[src/rtl/hbitcounter_pipe_if.sv]
// Streaming handshake bundle for hbitcounter_pipe.
// The accumulator signals exist only when HBITCNT_ACCUM_EN is defined.
interface hbitcounter_pipe_if #(
    parameter int DATA_WIDTH = 16,
    parameter int ACC_WIDTH  = 16
);
    localparam int CNT_W = $clog2(DATA_WIDTH) + 1;

    logic                  s_valid;
    logic                  s_ready;
    logic [DATA_WIDTH-1:0] s_data;
    logic                  s_last;
    logic                  m_valid;
    logic                  m_ready;
    logic [CNT_W-1:0]      m_count;
    logic                  m_last;
`ifdef HBITCNT_ACCUM_EN
    logic [ACC_WIDTH-1:0]  m_acc;
    logic                  m_acc_ovf;
`endif

    // Design-side view: consumes the input stream, produces the result stream.
    modport slave (
        input  s_valid, s_data, s_last, m_ready,
        output s_ready, m_valid, m_count, m_last
`ifdef HBITCNT_ACCUM_EN
        , output m_acc, m_acc_ovf
`endif
    );

    // Environment-side view: produces words, consumes results.
    modport master (
        output s_valid, s_data, s_last, m_ready,
        input  s_ready, m_valid, m_count, m_last
`ifdef HBITCNT_ACCUM_EN
        , input m_acc, m_acc_ovf
`endif
    );
endinterface

[src/rtl/hbitcounter_pipe.sv]
// Two-stage pipelined popcount with valid/ready flow control on both sides.
// Stage 1 holds per-chunk partial counts, stage 2 holds the summed count.
// Optional per-frame running total enabled by defining HBITCNT_ACCUM_EN.
module hbitcounter_pipe #(
    parameter int DATA_WIDTH = 16,
    parameter int CHUNK_W    = 4,
    parameter int ACC_WIDTH  = 16
) (
    input  logic             clk,
    input  logic             rst,
    hbitcounter_pipe_if.slave bus
);
    localparam int CNT_W  = $clog2(DATA_WIDTH) + 1;
    localparam int NCHUNK = DATA_WIDTH / CHUNK_W;
    localparam int PW     = $clog2(CHUNK_W) + 1;

    logic [NCHUNK-1:0][PW-1:0] part_q, part_d;
    logic                      last1_q;
    logic                      v1_q;
    logic [CNT_W-1:0]          count_q, count_d;
    logic                      last_q;
    logic                      mvalid_q;
    logic                      adv;
    logic                      s_ready;

    // Output stage advances when empty or being drained; stage 1 may also
    // refill while the output is stalled as long as it is itself empty.
    assign adv     = !mvalid_q || bus.m_ready;
    assign s_ready = adv || !v1_q;

    assign bus.s_ready = s_ready;
    assign bus.m_valid = mvalid_q;
    assign bus.m_count = count_q;
    assign bus.m_last  = last_q;

    // Per-chunk partial popcounts of the incoming word.
    always_comb begin
        part_d = '0;
        for (int i = 0; i < NCHUNK; i++) begin
            for (int j = 0; j < CHUNK_W; j++) begin
                part_d[i] = part_d[i] + PW'(bus.s_data[i*CHUNK_W+j]);
            end
        end
    end

    // Sum of the registered partials, zero-extended to the result width.
    always_comb begin
        count_d = '0;
        for (int i = 0; i < NCHUNK; i++) begin
            count_d = count_d + CNT_W'(part_q[i]);
        end
    end

    // Stage 1 and output stage registers; data fields only load with a real word.
    always_ff @(posedge clk) begin
        if (rst) begin
            part_q   <= '0;
            last1_q  <= 1'b0;
            v1_q     <= 1'b0;
            count_q  <= '0;
            last_q   <= 1'b0;
            mvalid_q <= 1'b0;
        end else begin
            if (s_ready) begin
                v1_q <= bus.s_valid;
                if (bus.s_valid) begin
                    part_q  <= part_d;
                    last1_q <= bus.s_last;
                end
            end
            if (adv) begin
                mvalid_q <= v1_q;
                if (v1_q) begin
                    count_q <= count_d;
                    last_q  <= last1_q;
                end
            end
        end
    end

`ifdef HBITCNT_ACCUM_EN
    logic [ACC_WIDTH-1:0] acc_q, acc_d, acc_base;
    logic                 ovf_q, ovf_d;
    logic [ACC_WIDTH:0]   acc_sum;

    assign bus.m_acc     = acc_q;
    assign bus.m_acc_ovf = ovf_q;

    // A word following a frame end (or reset, where acc is already zero) starts from zero.
    always_comb begin
        acc_base = last_q ? '0 : acc_q;
        acc_sum  = {1'b0, acc_base} + (ACC_WIDTH+1)'(count_d);
        acc_d    = acc_sum[ACC_WIDTH] ? '1 : acc_sum[ACC_WIDTH-1:0];
        ovf_d    = (last_q ? 1'b0 : ovf_q) | acc_sum[ACC_WIDTH];
    end

    // Running total advances in lockstep with the word moving into the output stage.
    always_ff @(posedge clk) begin
        if (rst) begin
            acc_q <= '0;
            ovf_q <= 1'b0;
        end else if (adv && v1_q) begin
            acc_q <= acc_d;
            ovf_q <= ovf_d;
        end
    end
`endif
endmodule

[src/flat_wrapper.sv]
// flat-port wrapper written by rule: the top's interface ports become plain ports
module hbitcounter_pipe_flat 
#(
    parameter int DATA_WIDTH = 16,
    parameter int CHUNK_W    = 4,
    parameter int ACC_WIDTH  = 16
)
  (clk, rst, bus_s_valid, bus_s_data, bus_s_last, bus_m_ready, bus_s_ready, bus_m_valid, bus_m_count, bus_m_last);
  hbitcounter_pipe_if #(.DATA_WIDTH(DATA_WIDTH), .ACC_WIDTH(ACC_WIDTH)) bus_i ();
  input  logic clk;
  input  logic rst;
  input wire logic [$bits(bus_i.s_valid)-1:0] bus_s_valid;
  input wire logic [$bits(bus_i.s_data)-1:0] bus_s_data;
  input wire logic [$bits(bus_i.s_last)-1:0] bus_s_last;
  input wire logic [$bits(bus_i.m_ready)-1:0] bus_m_ready;
  output wire logic [$bits(bus_i.s_ready)-1:0] bus_s_ready;
  output wire logic [$bits(bus_i.m_valid)-1:0] bus_m_valid;
  output wire logic [$bits(bus_i.m_count)-1:0] bus_m_count;
  output wire logic [$bits(bus_i.m_last)-1:0] bus_m_last;
  assign bus_i.s_valid = bus_s_valid;
  assign bus_i.s_data = bus_s_data;
  assign bus_i.s_last = bus_s_last;
  assign bus_i.m_ready = bus_m_ready;
  assign bus_s_ready = bus_i.s_ready;
  assign bus_m_valid = bus_i.m_valid;
  assign bus_m_count = bus_i.m_count;
  assign bus_m_last = bus_i.m_last;
  hbitcounter_pipe #(.DATA_WIDTH(DATA_WIDTH), .CHUNK_W(CHUNK_W), .ACC_WIDTH(ACC_WIDTH)) u_core (.clk(clk), .rst(rst), .bus(bus_i));
endmodule
[config.mk]
export PLATFORM = asap7
export DESIGN_NAME = hbitcounter_pipe_flat
export DESIGN_NICKNAME = d
export VERILOG_FILES = /design/src/rtl/hbitcounter_pipe_if.sv /design/src/rtl/hbitcounter_pipe.sv /design/src/flat_wrapper.sv
export SDC_FILE = /design/constraint.sdc
export NUM_CORES = 1
export LEC_CHECK = 0
export ABC_AREA = 1
export CORE_UTILIZATION = 37
export CORNER = TC
export DETAILED_ROUTE_END_ITERATION = 12
export DONT_BUFFER_PORTS = 1
export GPL_TIMING_DRIVEN = 0
export HOLD_SLACK_MARGIN = 8.0
export MAX_ROUTING_LAYER = M5
export SLEW_MARGIN = 20
export SYNTH_ARGS = -nofsm -noshare
export SYNTH_HDL_FRONTEND = slang
export SYNTH_SLANG_ARGS = --single-unit
[constraint.sdc]
# times in ps, capacitances in fF
create_clock -name clk -period 705 [get_ports clk]
set_input_delay 141 -clock clk [delete_from_list [all_inputs] [get_ports clk]]
set_output_delay 141 -clock clk [all_outputs]
set_load 3 [all_outputs]
==> summary.md, run 1 <==
| Metric | Value |
|---|---|
| Placed cell areas | `21.5 um^2` |
| Cts hold-fix bufs | `0` |
| Routability cong. | `0.534` |
| WL/cell | `~1.3 um` |
| Post-CTS Setup Repair Bufs | `0` |
| Congestion Overflow GR | `0` |
| Total CTS buffers | `3` |
| Max-slew violations | `0` |
| M4 Use GR | `0.0127` |
| Setup CP Type | `flop to flop` |
| Internal power | `0.0528 mW` |
| DRC viols | `0` |
| M2 GRT Util | `0.0838` |
| YS warnings | `1` |
| Antenna-violating nets left | `0` |
| MaxCap Viol Count | `0` |
| FF+latch count, synth | `21` |
| Post_cts resized | `0` |
| Setup TNS | `0 ps` |
| FP Rows | `26` |
| Initial Util | `0.391` |
| Tightest Pin Transition | `between 70 and 80 ps` |
| CTS Buffer Depth | `2` |
| Fill count | `about 250` |
| Syn Inst Count | `around 160` |
| Top_reg_cell synth | `DFFHQNx1` |
| Max stage delay on crit path | `67 ps` |
| Clk Tree Root Cell | `BUFx2` |
| Rel. slew slack | `0.761` |
| Power per Cell Area | `approximately 3600 nW/um^2` |
| Tcrit/Tclk final | `0.595` |
| Net Count, Synth | `193` |
| Io pins | `29` |
| H-tree depth | `1` |
| First-pass GRT wire length | `~480 um` |
| Pre-antenna DRT Iters | `3` |
| Total number of vias | `between 1000 and 1500` |
| Final Critical Period | `between 400 and 500 ps` |
| Final setup margin | `around 290 ps` |
| Mean area per synthesized cell | `~0.12 um^2` |
| HPWL Detailed | `between 200 and 250 um` |
| CP Max Fanout | `2` |
| Die Span Y | `9.36 um` |
| Initial DRC Count | `28` |
| Setup Viol. Count Final | `0` |
| Clock-pin slew on the worst setup and hold paths | `35 ps` |
| Worst Setup End Kind | `flop` |
| Netlist cell types | `18` |
| Gr busiest metal | `M3` |
| Core Region | `roughly 51 um^2` |
| Synth top area share | `0.306` |
| Net Sw Power | `approximately 0.025 mW` |
| Max IR drop VDD | `0.809 mV` |
| Crit path DAT | `453 ps` |
| Vias/cell | `5.21` |
| Fin. Hold Viols | `0` |
| Worst-Skew Late Latency | `between 40 and 50 ps` |
| Startpoint types | `flop` |
| Synth async-reset ratio | `0` |
| Sw Ratio | `0.324` |
| Vias in the first global route | `1144` |
| Wirelength, routed | `274 um` |
| Sequential share of power | `0.505` |
| Port-buffer cells | `0` |
| Clk sinks | `21` |
| Largest net degree at the start of global routing | `12` |
| CTS tree | `done` |
| Final setup skew | `~4 ps` |
| Clock power share | `0.207` |
| P&R area growth vs syn | `9.02%` |
| Ranking of synthesized cells by area | `DFFHQNx1, OAI21x1, AOI21x1` |
| Max Clock Freq | `2380 MHz` |
| Register area share after synthesis | `0.306` |
| Grt M3 use | `0.0896` |
| GRT Overall Usage | `0.0557` |
| CP Cell Sequence | `INVx1 -> NAND2x1 -> FAx1 -> INVx1 -> FAx1 -> INVx1 -> FAx1 -> FAx1 -> INVx1 -> FAx1 -> AOI21x1` |
| Number of diodes | `0` |
| Final Cell Area | `between 20 and 25 um^2` |
| Share of post-route cells with drive strength above 1 | `0.139` |
| DP Worst Slack | `roughly 280 ps` |
| Mapped cell area | `roughly 20 um^2` |
| CP max stage cell | `FAx1` |
| Die X | `about 9.4 um` |
| Sequential cell area | `between 6 and 7 um^2` |
| Synth area leader | `DFFHQNx1` |
| P_leak | `approximately 15 nW` |
| Die ar. | `just under 90 um^2` |
| Final net count | `roughly 200` |
| Multi-input gate area | `11.6 um^2` |
| Tightest Hold Check Type | `flop to flop` |
| WHS | `a little over 50 ps` |
| Status | `finished, final reports clean` |
| Unrepaired setup endpoints after global routing | `no` |
| Worst EP required | `between 700 and 800 ps` |
| Gate power share | `0.289` |
| Most common cell on crit path | `FAx1` |
[cell type report]
cell class                      instances  area share
Inverter                               38      0.0774
Clock buffer                            4      0.0134
Tap cell                               52      0.0694
Multi-Input combinational cell         96       0.531
Sequential cell                        21       0.280
Buffer                                  6      0.0287
[worst max-delay path: cells and delay by family, from the launching register on]
| family | cells | cell delay, ps |
|---|---|---|
| compound gates | 1 | 16 |
| fa+ha+maj | 5 | 234 |
| simple gates | 1 | 16 |
| flops | 1 | 62 |
| buf+inv | 4 | 78 |
[worst paths after layout]
path / start / endpoint / slack, ps / depth (start not counted)
max: u_core.part_q[0] / u_core.bus.m_count[3] / 285 / 11
min: u_core.last1_q / u_core.bus.m_last / 51 / 1
max reg2reg: u_core.part_q[0] / u_core.bus.m_count[3] / 285 / 11
min reg2reg: u_core.last1_q / u_core.bus.m_last / 51 / 1
[power by group through the flow]
stage | sequential, mW | clock [mW] | combinational, mW
CTS | 0.0394 | 0.0165 | 0.0229
detailed placement | 0.0410 | 0 | 0.0229
global route | 0.0395 | 0.0175 | 0.0239
floorplan | 0.0409 | 0 | 0.0213
finish | 0.0394 | 0.0161 | 0.0225
global placement | 0.0410 | 0 | 0.0226
[stage by stage]
step	utilization	total power [mW]	std cells
floorplan	-	0.0622	161
global placement	0.421	0.0636	213
detailed placement	0.421	0.0639	213
CTS	0.427	0.0789	217
global route	0.427	0.0810	217
finish	0.427	0.0781	217
[kinds of logic after synthesis]
logic type	Yosys count	share of synthesized area
xor+xnor	6	0.0480
compound gates	47	0.272
simple gates	32	0.146
fa+ha+maj	11	0.112
buf+inv	44	0.116
flops	21	0.306
[synthesized netlist by cell type, types with 2 or more instances]
cell / n
AND2x2: 2
OAI21x1: 23
OA21x2: 2
INVx2: 2
INVx1: 36
FAx1: 11
BUFx4f: 2
AOI21x1: 22
NAND2x1: 18
XNOR2x2: 5
BUFx2: 2
DFFHQNx1: 21
NOR2x1: 10
[registers in the layout (all words and copies together) (netlist names)]
| register | flops |
|---|---|
| u_core.bus.m_count | 5 |
| u_core.bus.m_last | 1 |
| u_core.bus.m_valid | 1 |
| u_core.last1_q | 1 |
| u_core.part_q | 12 |
| u_core.v1_q | 1 |
[layer usage]
layer / up-vias / wire (um)
M1: 474 / -
M2: 599 / 99
M3: 43 / 134
M4: 15 / 22
M5: 0 / 17
M6: 0 / 0
M7: - / 0
[cells in the final DEF, fill, tap and decap left out, drive strengths merged]
master and n:
AND2 2, AOI21 22, BUF 10, DFFHQN 21, FA 11, INV 38
NAND2 18, NOR2 11, NOR3 1, OA21 2, OAI21 23, XNOR2 5
XOR2 1
No activity file was read; power rests on OpenSTA's default activity.
==> run 2: changes to the inputs <==
Settings changed: ABC_AREA 1 to 0.
Clock period 705 ps to 356 ps, I/O delays scaled along.
==> run 2 against run 1 <==
  * The run now ends with negative setup slack unresolved
  * Design area fell by 8.3%
  * Combinational power is 120% higher
  * Area after synthesis is 11% lower
  * Synthesized cell count decreased by 15%
  * Highest routed layer unchanged
==> summary.md, run 2 <==
| Metric | Value |
|---|---|
| Vias in the first global route | `around 1100` |
| Synth async-reset ratio | `0` |
| Total CTS buffers | `3` |
| P&R area growth vs syn | `11.9%` |
| Netlist cell types | `18` |
| Vias/cell | `between 5 and 6` |
| Final setup skew | `around 4.8 ps` |
| Ranking of synthesized cells by area | `DFFHQNx1, FAx1, OA211x2` |
| CTS Buffer Depth | `2` |
| Die Span Y | `8.95 um` |
| Crit path DAT | `474 ps` |
| Initial DRC Count | `32` |
| Top_reg_cell synth | `DFFHQNx1` |
| Max-slew violations | `0` |
| Final setup margin | `-71.4 ps` |
| HPWL Detailed | `approximately 230 um` |
| Register area share after synthesis | `0.342` |
| Most common cell after layout, fill and taps aside | `INVx1` |
| Worst-Skew Late Latency | `roughly 48 ps` |
| FP Rows | `25` |
| Tightest Hold Check Type | `input port to flop` |
| Wirelength, routed | `approximately 280 um` |
| Most frequent cells in the layout | `INVx1, DFFHQNx1, OA211x2` |
| Routability cong. | `0.528` |
| Final Critical Period | `approximately 430 ps` |
| Post-layout util | `0.429` |
| Largest net degree at the start of global routing | `13` |
| Synth area leader | `DFFHQNx1` |
| YS warnings | `1` |
| Worst Setup End Kind | `flop` |
| WL/cell | `between 1 and 1.5 um` |
| Syn Inst Count | `137` |
| Rel. slew slack | `0.752` |
| Sequential cell area | `between 6 and 7 um^2` |
| Startpoint types | `flop` |
| H-tree depth | `1` |
| Power per Cell Area | `8470 nW/um^2` |
| Fin. Hold Viols | `0` |
| DRC viols | `0` |
| Mean area per synthesized cell | `roughly 0.13 um^2` |
| Synth top cells by count | `INVx1, DFFHQNx1, OA211x2, FAx1, OR2x4` |
| CP Max Fanout | `2` |
| FF+latch count, synth | `21` |
| Die ar. | `approximately 80 um^2` |
| Worst EP required | `approximately 400 ps` |
| Mapped cell area | `between 15 and 20 um^2` |
| Placed insts | `between 150 and 200` |
| First-pass GRT wire length | `about 470 um` |
| Clk Tree Root Cell | `BUFx2` |
| Clock-pin slew on the worst setup and hold paths | `38 ps` |
| Status | `finished, violations left` |
| Die X | `between 8 and 9 um` |
| Congestion Overflow GR | `0` |
| Clk sinks | `21` |
| Multi-input gate area | `roughly 9.7 um^2` |
| GRT Overall Usage | `0.0617` |
| Initial Util | `0.383` |
| Share of post-route cells with drive strength above 1 | `0.368` |
| CTS tree | `done` |
| Setup Viol. Count Final | `3` |
| Total number of vias | `around 1100` |
| Largest Register | `u_core.part_q` |
| Antenna-violating nets left | `0` |
| MaxCap Viol Count | `0` |
| Synth top area share | `0.342` |
| Io pins | `29` |
| Final net count | `between 150 and 200` |
| Fill count | `237` |
| Pre-antenna DRT Iters | `3` |
| Top-count cell post-synth | `INVx1` |
| P_leak | `~15 nW` |
| Max Clock Freq | `~2300 MHz` |
| Tightest Pin Transition | `just under 80 ps` |
| Tcrit/Tclk final | `1.20` |
| Unrepaired setup endpoints after global routing | `yes` |
| Max IR drop VDD | `~1.7 mV` |
| Setup CP Type | `flop to flop` |
| Failing checks | `negative setup slack` |
| Core Region | `about 47 um^2` |
| Number of diodes | `0` |
| Port-buffer cells | `0` |
| Finished Layout Cells | `just under 200` |
| Net Count, Synth | `between 150 and 200` |
| Max reg flops | `12` |
-- run 2: cell types whose count changed after synthesis, moves of 4 or more --
cell     before  now
OAI21x1      23    0
AOI21x1      22    1
OR2x4         0    9
NAND2x1      18    5
OR3x1         0    7
AND5x1        0    4
OA211x2       0   15
-- run 2: area by class of cell --
class                           count  share of cell area
Multi-Input combinational cell     76               0.485
Buffer                              5              0.0262
Inverter                           35              0.0765
Tap cell                           50              0.0728
Clock buffer                        4              0.0211
Timing Repair Buffer                3              0.0124
Sequential cell                    21               0.306
-- run 2: stage by stage --
stage | worst slack (ps) | hold slack, ps | total power, mW | setup TNS [ps] | area, um^2
global route | -87.4 | 17.3 | 0.175 | -205 | 20.0
floorplan | -64.6 | 65.9 | 0.126 | -138 | 17.9
detailed placement | -86.4 | 66.2 | 0.130 | -203 | 19.3
finish | -71.4 | 20.6 | 0.170 | -153 | 20.0
global placement | -81.5 | 66.3 | 0.129 | -185 | 19.3
CTS | -72.3 | 19.6 | 0.171 | -163 | 20.0
-- run 2: final timing paths --
kind / startpoint / cells past startpoint / endpoint / slack [ps]
worst max-delay path: u_core.part_q[0] / 12 / u_core.bus.m_count[3] / -71
worst min-delay path: bus_s_valid / 2 / u_core.v1_q / 21
worst max register to register: u_core.part_q[0] / 12 / u_core.bus.m_count[3] / -71
worst min register to register: u_core.part_q[8] / 2 / u_core.part_q[8] / 84
-- run 2: routing by layer --
layer	up-vias	track usage	share of wire	wire length (um)
M1	419	-	-	-
M2	564	0.0953	0.37	103
M3	67	0.0888	0.44	122
M4	15	0.0257	0.12	33
M5	0	0.0236	0.068	19
M6	0	-	0	0
M7	-	-	0	0
-- run 2: where the power goes --
group	switching, mW	total, mW	leakage, nW	internal [mW]
logic	0.0222	0.0493	10.0	0.0271
clock network	0.0218	0.0422	0.512	0.0205
registers	0.00241	0.0781	4.73	0.0757
-- run 2: what timing repair did --
item / in CTS / in global routing
hold buffers: 1 / 0
setup buffers: 2 / 0
gates resized for setup: 0 / 0
endpoints found under the hold margin: 1 / 0
setup endpoints to repair: 3 / 3
pin swaps: 3 / 2
-- run 2: kinds of logic after synthesis --
group / count (synthesis) / share of synthesized area
buf+inv: 40 / 0.115
simple gates: 33 / 0.183
compound gates: 22 / 0.145
flops: 21 / 0.342
fa+ha+maj: 11 / 0.126
xor+xnor: 10 / 0.0896
-- run 2: worst max-delay path, stage by stage, from the launching register on --
cell	delay [ps]
DFFHQNx1	59
OR2x2	28
FAx1	21
INVx1	18
FAx1	54
INVx1	20
FAx1	60
FAx1	32
INVx1	19
FAx1	38
INVx1	12
OR3x1	28
OA211x2	35
==> run 3: changes to the inputs <==
--- a/config.mk
+++ b/config.mk
@@ -14,4 +14,5 @@
 export HOLD_SLACK_MARGIN = 8.0
 export MAX_ROUTING_LAYER = M5
+export SKIP_CTS_REPAIR_TIMING = 1
 export SLEW_MARGIN = 20
 export SYNTH_ARGS = -nofsm -noshare
==> constraint.sdc (replaced) <==
# times in ps, capacitances in fF
create_clock -name clk -period 356 [get_ports clk]
set_input_delay 71.2 -clock clk [delete_from_list [all_inputs] [get_ports clk]]
set_output_delay 71.2 -clock clk [all_outputs]
set_load 0.5 [all_outputs]
==> run 3 against run 2 <==
  * The flow still finishes with violations (negative setup slack)
  * Clock skew is 0.24 ps higher
  * Register-to-register slack worse by 6 ps
  * Critical endpoint unchanged
  * Global-route usage is 0.11 points lower
  * Largest power group unchanged
  * Largest cell class unchanged
  * Via count is 2.3% lower
  * Final cell count is 1.0% lower
  * Routed wire length is 0.36% lower
  * Critical path depth stayed put
  * Core utilization is 0.37 points lower
  * Worst hold slack worse by 0.57 ps
==> summary.md, run 3 (synthesis gave the netlist of run 2 again) <==
| Metric | Value |
|---|---|
| Status | `finished, violations left` |
| Failing checks | `negative setup slack` |
| Clock-pin slew on the worst setup and hold paths | `approximately 39 ps` |
| WHS | `20.1 ps` |
| Io pins | `29` |
| Clk Tree Root Cell | `BUFx2` |
| Final setup skew | `about 5 ps` |
| Sequential cell area | `slightly above 6 um^2` |
| CP max stage cell | `DFFHQNx1` |
| Post-layout util | `0.425` |
| Most frequent cells in the layout | `INVx1, DFFHQNx1, OA211x2` |
| Die X | `~9.0 um` |
| Die Span Y | `between 8 and 9 um` |
| First-pass GRT wire length | `around 460 um` |
| Initial Util | `0.383` |
| Clk sinks | `21` |
| Total CTS buffers | `3` |
| Vias in the first global route | `about 1100` |
| Antenna-violating nets left | `0` |
| CP Cell Sequence | `OR2x2 -> FAx1 -> INVx1 -> FAx1 -> INVx1 -> FAx1 -> FAx1 -> INVx1 -> FAx1 -> INVx1 -> OR3x1 -> OA211x2` |
| Worst EP required | `402 ps` |
| Setup CP Type | `flop to flop` |
| Max-slew violations | `0` |
| Wirelength, routed | `between 200 and 300 um` |
| Fill count | `between 200 and 250` |
| Startpoint types | `flop` |
| CTS Buffer Depth | `2` |
| Max IR drop VDD | `approximately 1.7 mV` |
| CTS tree | `done` |
| Largest Register | `u_core.part_q` |
| Number of diodes | `0` |
| Worst-Skew Late Latency | `~48 ps` |
| Placed cell areas | `approximately 19 um^2` |
| Final Critical Period | `~430 ps` |
| Max stage delay on crit path | `between 60 and 70 ps` |
| Initial DRC Count | `34` |
| P_leak | `~15 nW` |
| MaxCap Viol Count | `0` |
| Worst Setup End Kind | `flop` |
| Multi-input gate area | `around 10 um^2` |
| Fin. Hold Viols | `0` |
| Hold Path Origin | `bus_s_valid` |
| Pre-antenna DRT Iters | `3` |
| DRC viols | `0` |
| Family with the most delay on the worst path | `adder cells` |
| Power per Cell Area | `~8400 nW/um^2` |
| Port-buffer cells | `0` |
| Worst R2R Start | `u_core.part_q[0]` |
| Final setup margin | `-76.9 ps` |
| Power consumption | `0.167 mW` |
| HPWL Detailed | `231 um` |
| H-tree depth | `1` |
| Setup Viol. Count Final | `3` |
| Total number of vias | `between 1000 and 1500` |
| Core Region | `approximately 47 um^2` |
| Crit path DAT | `479 ps` |
| Tightest Hold Check Type | `input port to flop` |
| Most common cell after layout, fill and taps aside | `INVx1` |
| Largest net degree at the start of global routing | `13` |
| Final net count | `roughly 180` |
| Placed insts | `187` |
| Congestion Overflow GR | `0` |
| Worst path bufs/invs | `4` |
| Routability cong. | `~0.53` |
| Vias/cell | `~5.4` |
| GRT Overall Usage | `0.0607` |
| Die ar. | `80.2 um^2` |
| Most common cell on crit path | `FAx1` |
| DP Worst Slack | `-86.4 ps` |
| FP Rows | `25` |
| WL/cell | `1.44 um` |
| Finished Layout Cells | `192` |
| Max reg flops | `12` |
| Setup TNS | `-169 ps` |
| P&R area growth vs syn | `10.9%` |
| Final Cell Area | `19.8 um^2` |
| Share of post-route cells with drive strength above 1 | `0.359` |
| Max Clock Freq | `2310 MHz` |
| Unrepaired setup endpoints after global routing | `yes` |
| Tcrit/Tclk final | `1.22` |
| Rel. slew slack | `0.753` |
| Tightest Pin Transition | `79.2 ps` |
| Setup crit start | `u_core.part_q[0]` |
| CP Max Fanout | `3` |
## run 3: changes by cell type in the layout (fill, tap and decap cells not counted)
cell   previous run  this run
BUFx3             3         1
## run 3: worst reg2reg max path: cells and delay by family, from the launching register on
family	cells	stage delay, ps
buffers and inverters	4	68
and+or+nand+nor	2	58
AOI/OAI and AO/OA	1	35
adders and majority gates	5	204
DFF	1	66
## run 3: final timing paths
check / endpoint / slack [ps] / cells after the start
worst max-delay path: u_core.bus.m_count[3] / -77 / 12
worst min-delay path: u_core.v1_q / 20 / 2
worst max register to register: u_core.bus.m_count[3] / -77 / 12
worst min register to register: u_core.bus.m_count[3] / 76 / 2
## run 3: power by group
group          leakage, nW  internal (mW)  total, mW  switching [mW]
clock                0.512         0.0205     0.0425          0.0221
sequential            4.73         0.0757     0.0784         0.00268
combinational         9.74         0.0263     0.0462          0.0199
total                 15.0          0.122      0.167          0.0447
## run 3: final cells by class
| type | instances | share of cell area |
|---|---|---|
| buffer | 5 | 0.0265 |
| clock buffer | 4 | 0.0213 |
| tap | 50 | 0.0735 |
| inverter | 35 | 0.0771 |
| sequential | 21 | 0.309 |
| timing repair buffer | 1 | 0.00367 |
| multi-input combinational | 76 | 0.489 |
## run 3: layer usage
metal | GRT usage | vias to the layer above | routed length (um)
M2 | 0.0934 | 551 | 105
M7 | - | - | 0
M5 | 0.0236 | 0 | 19
M6 | - | 0 | 0
M4 | 0.0257 | 15 | 31
M1 | - | 415 | -
M3 | 0.0868 | 59 | 121
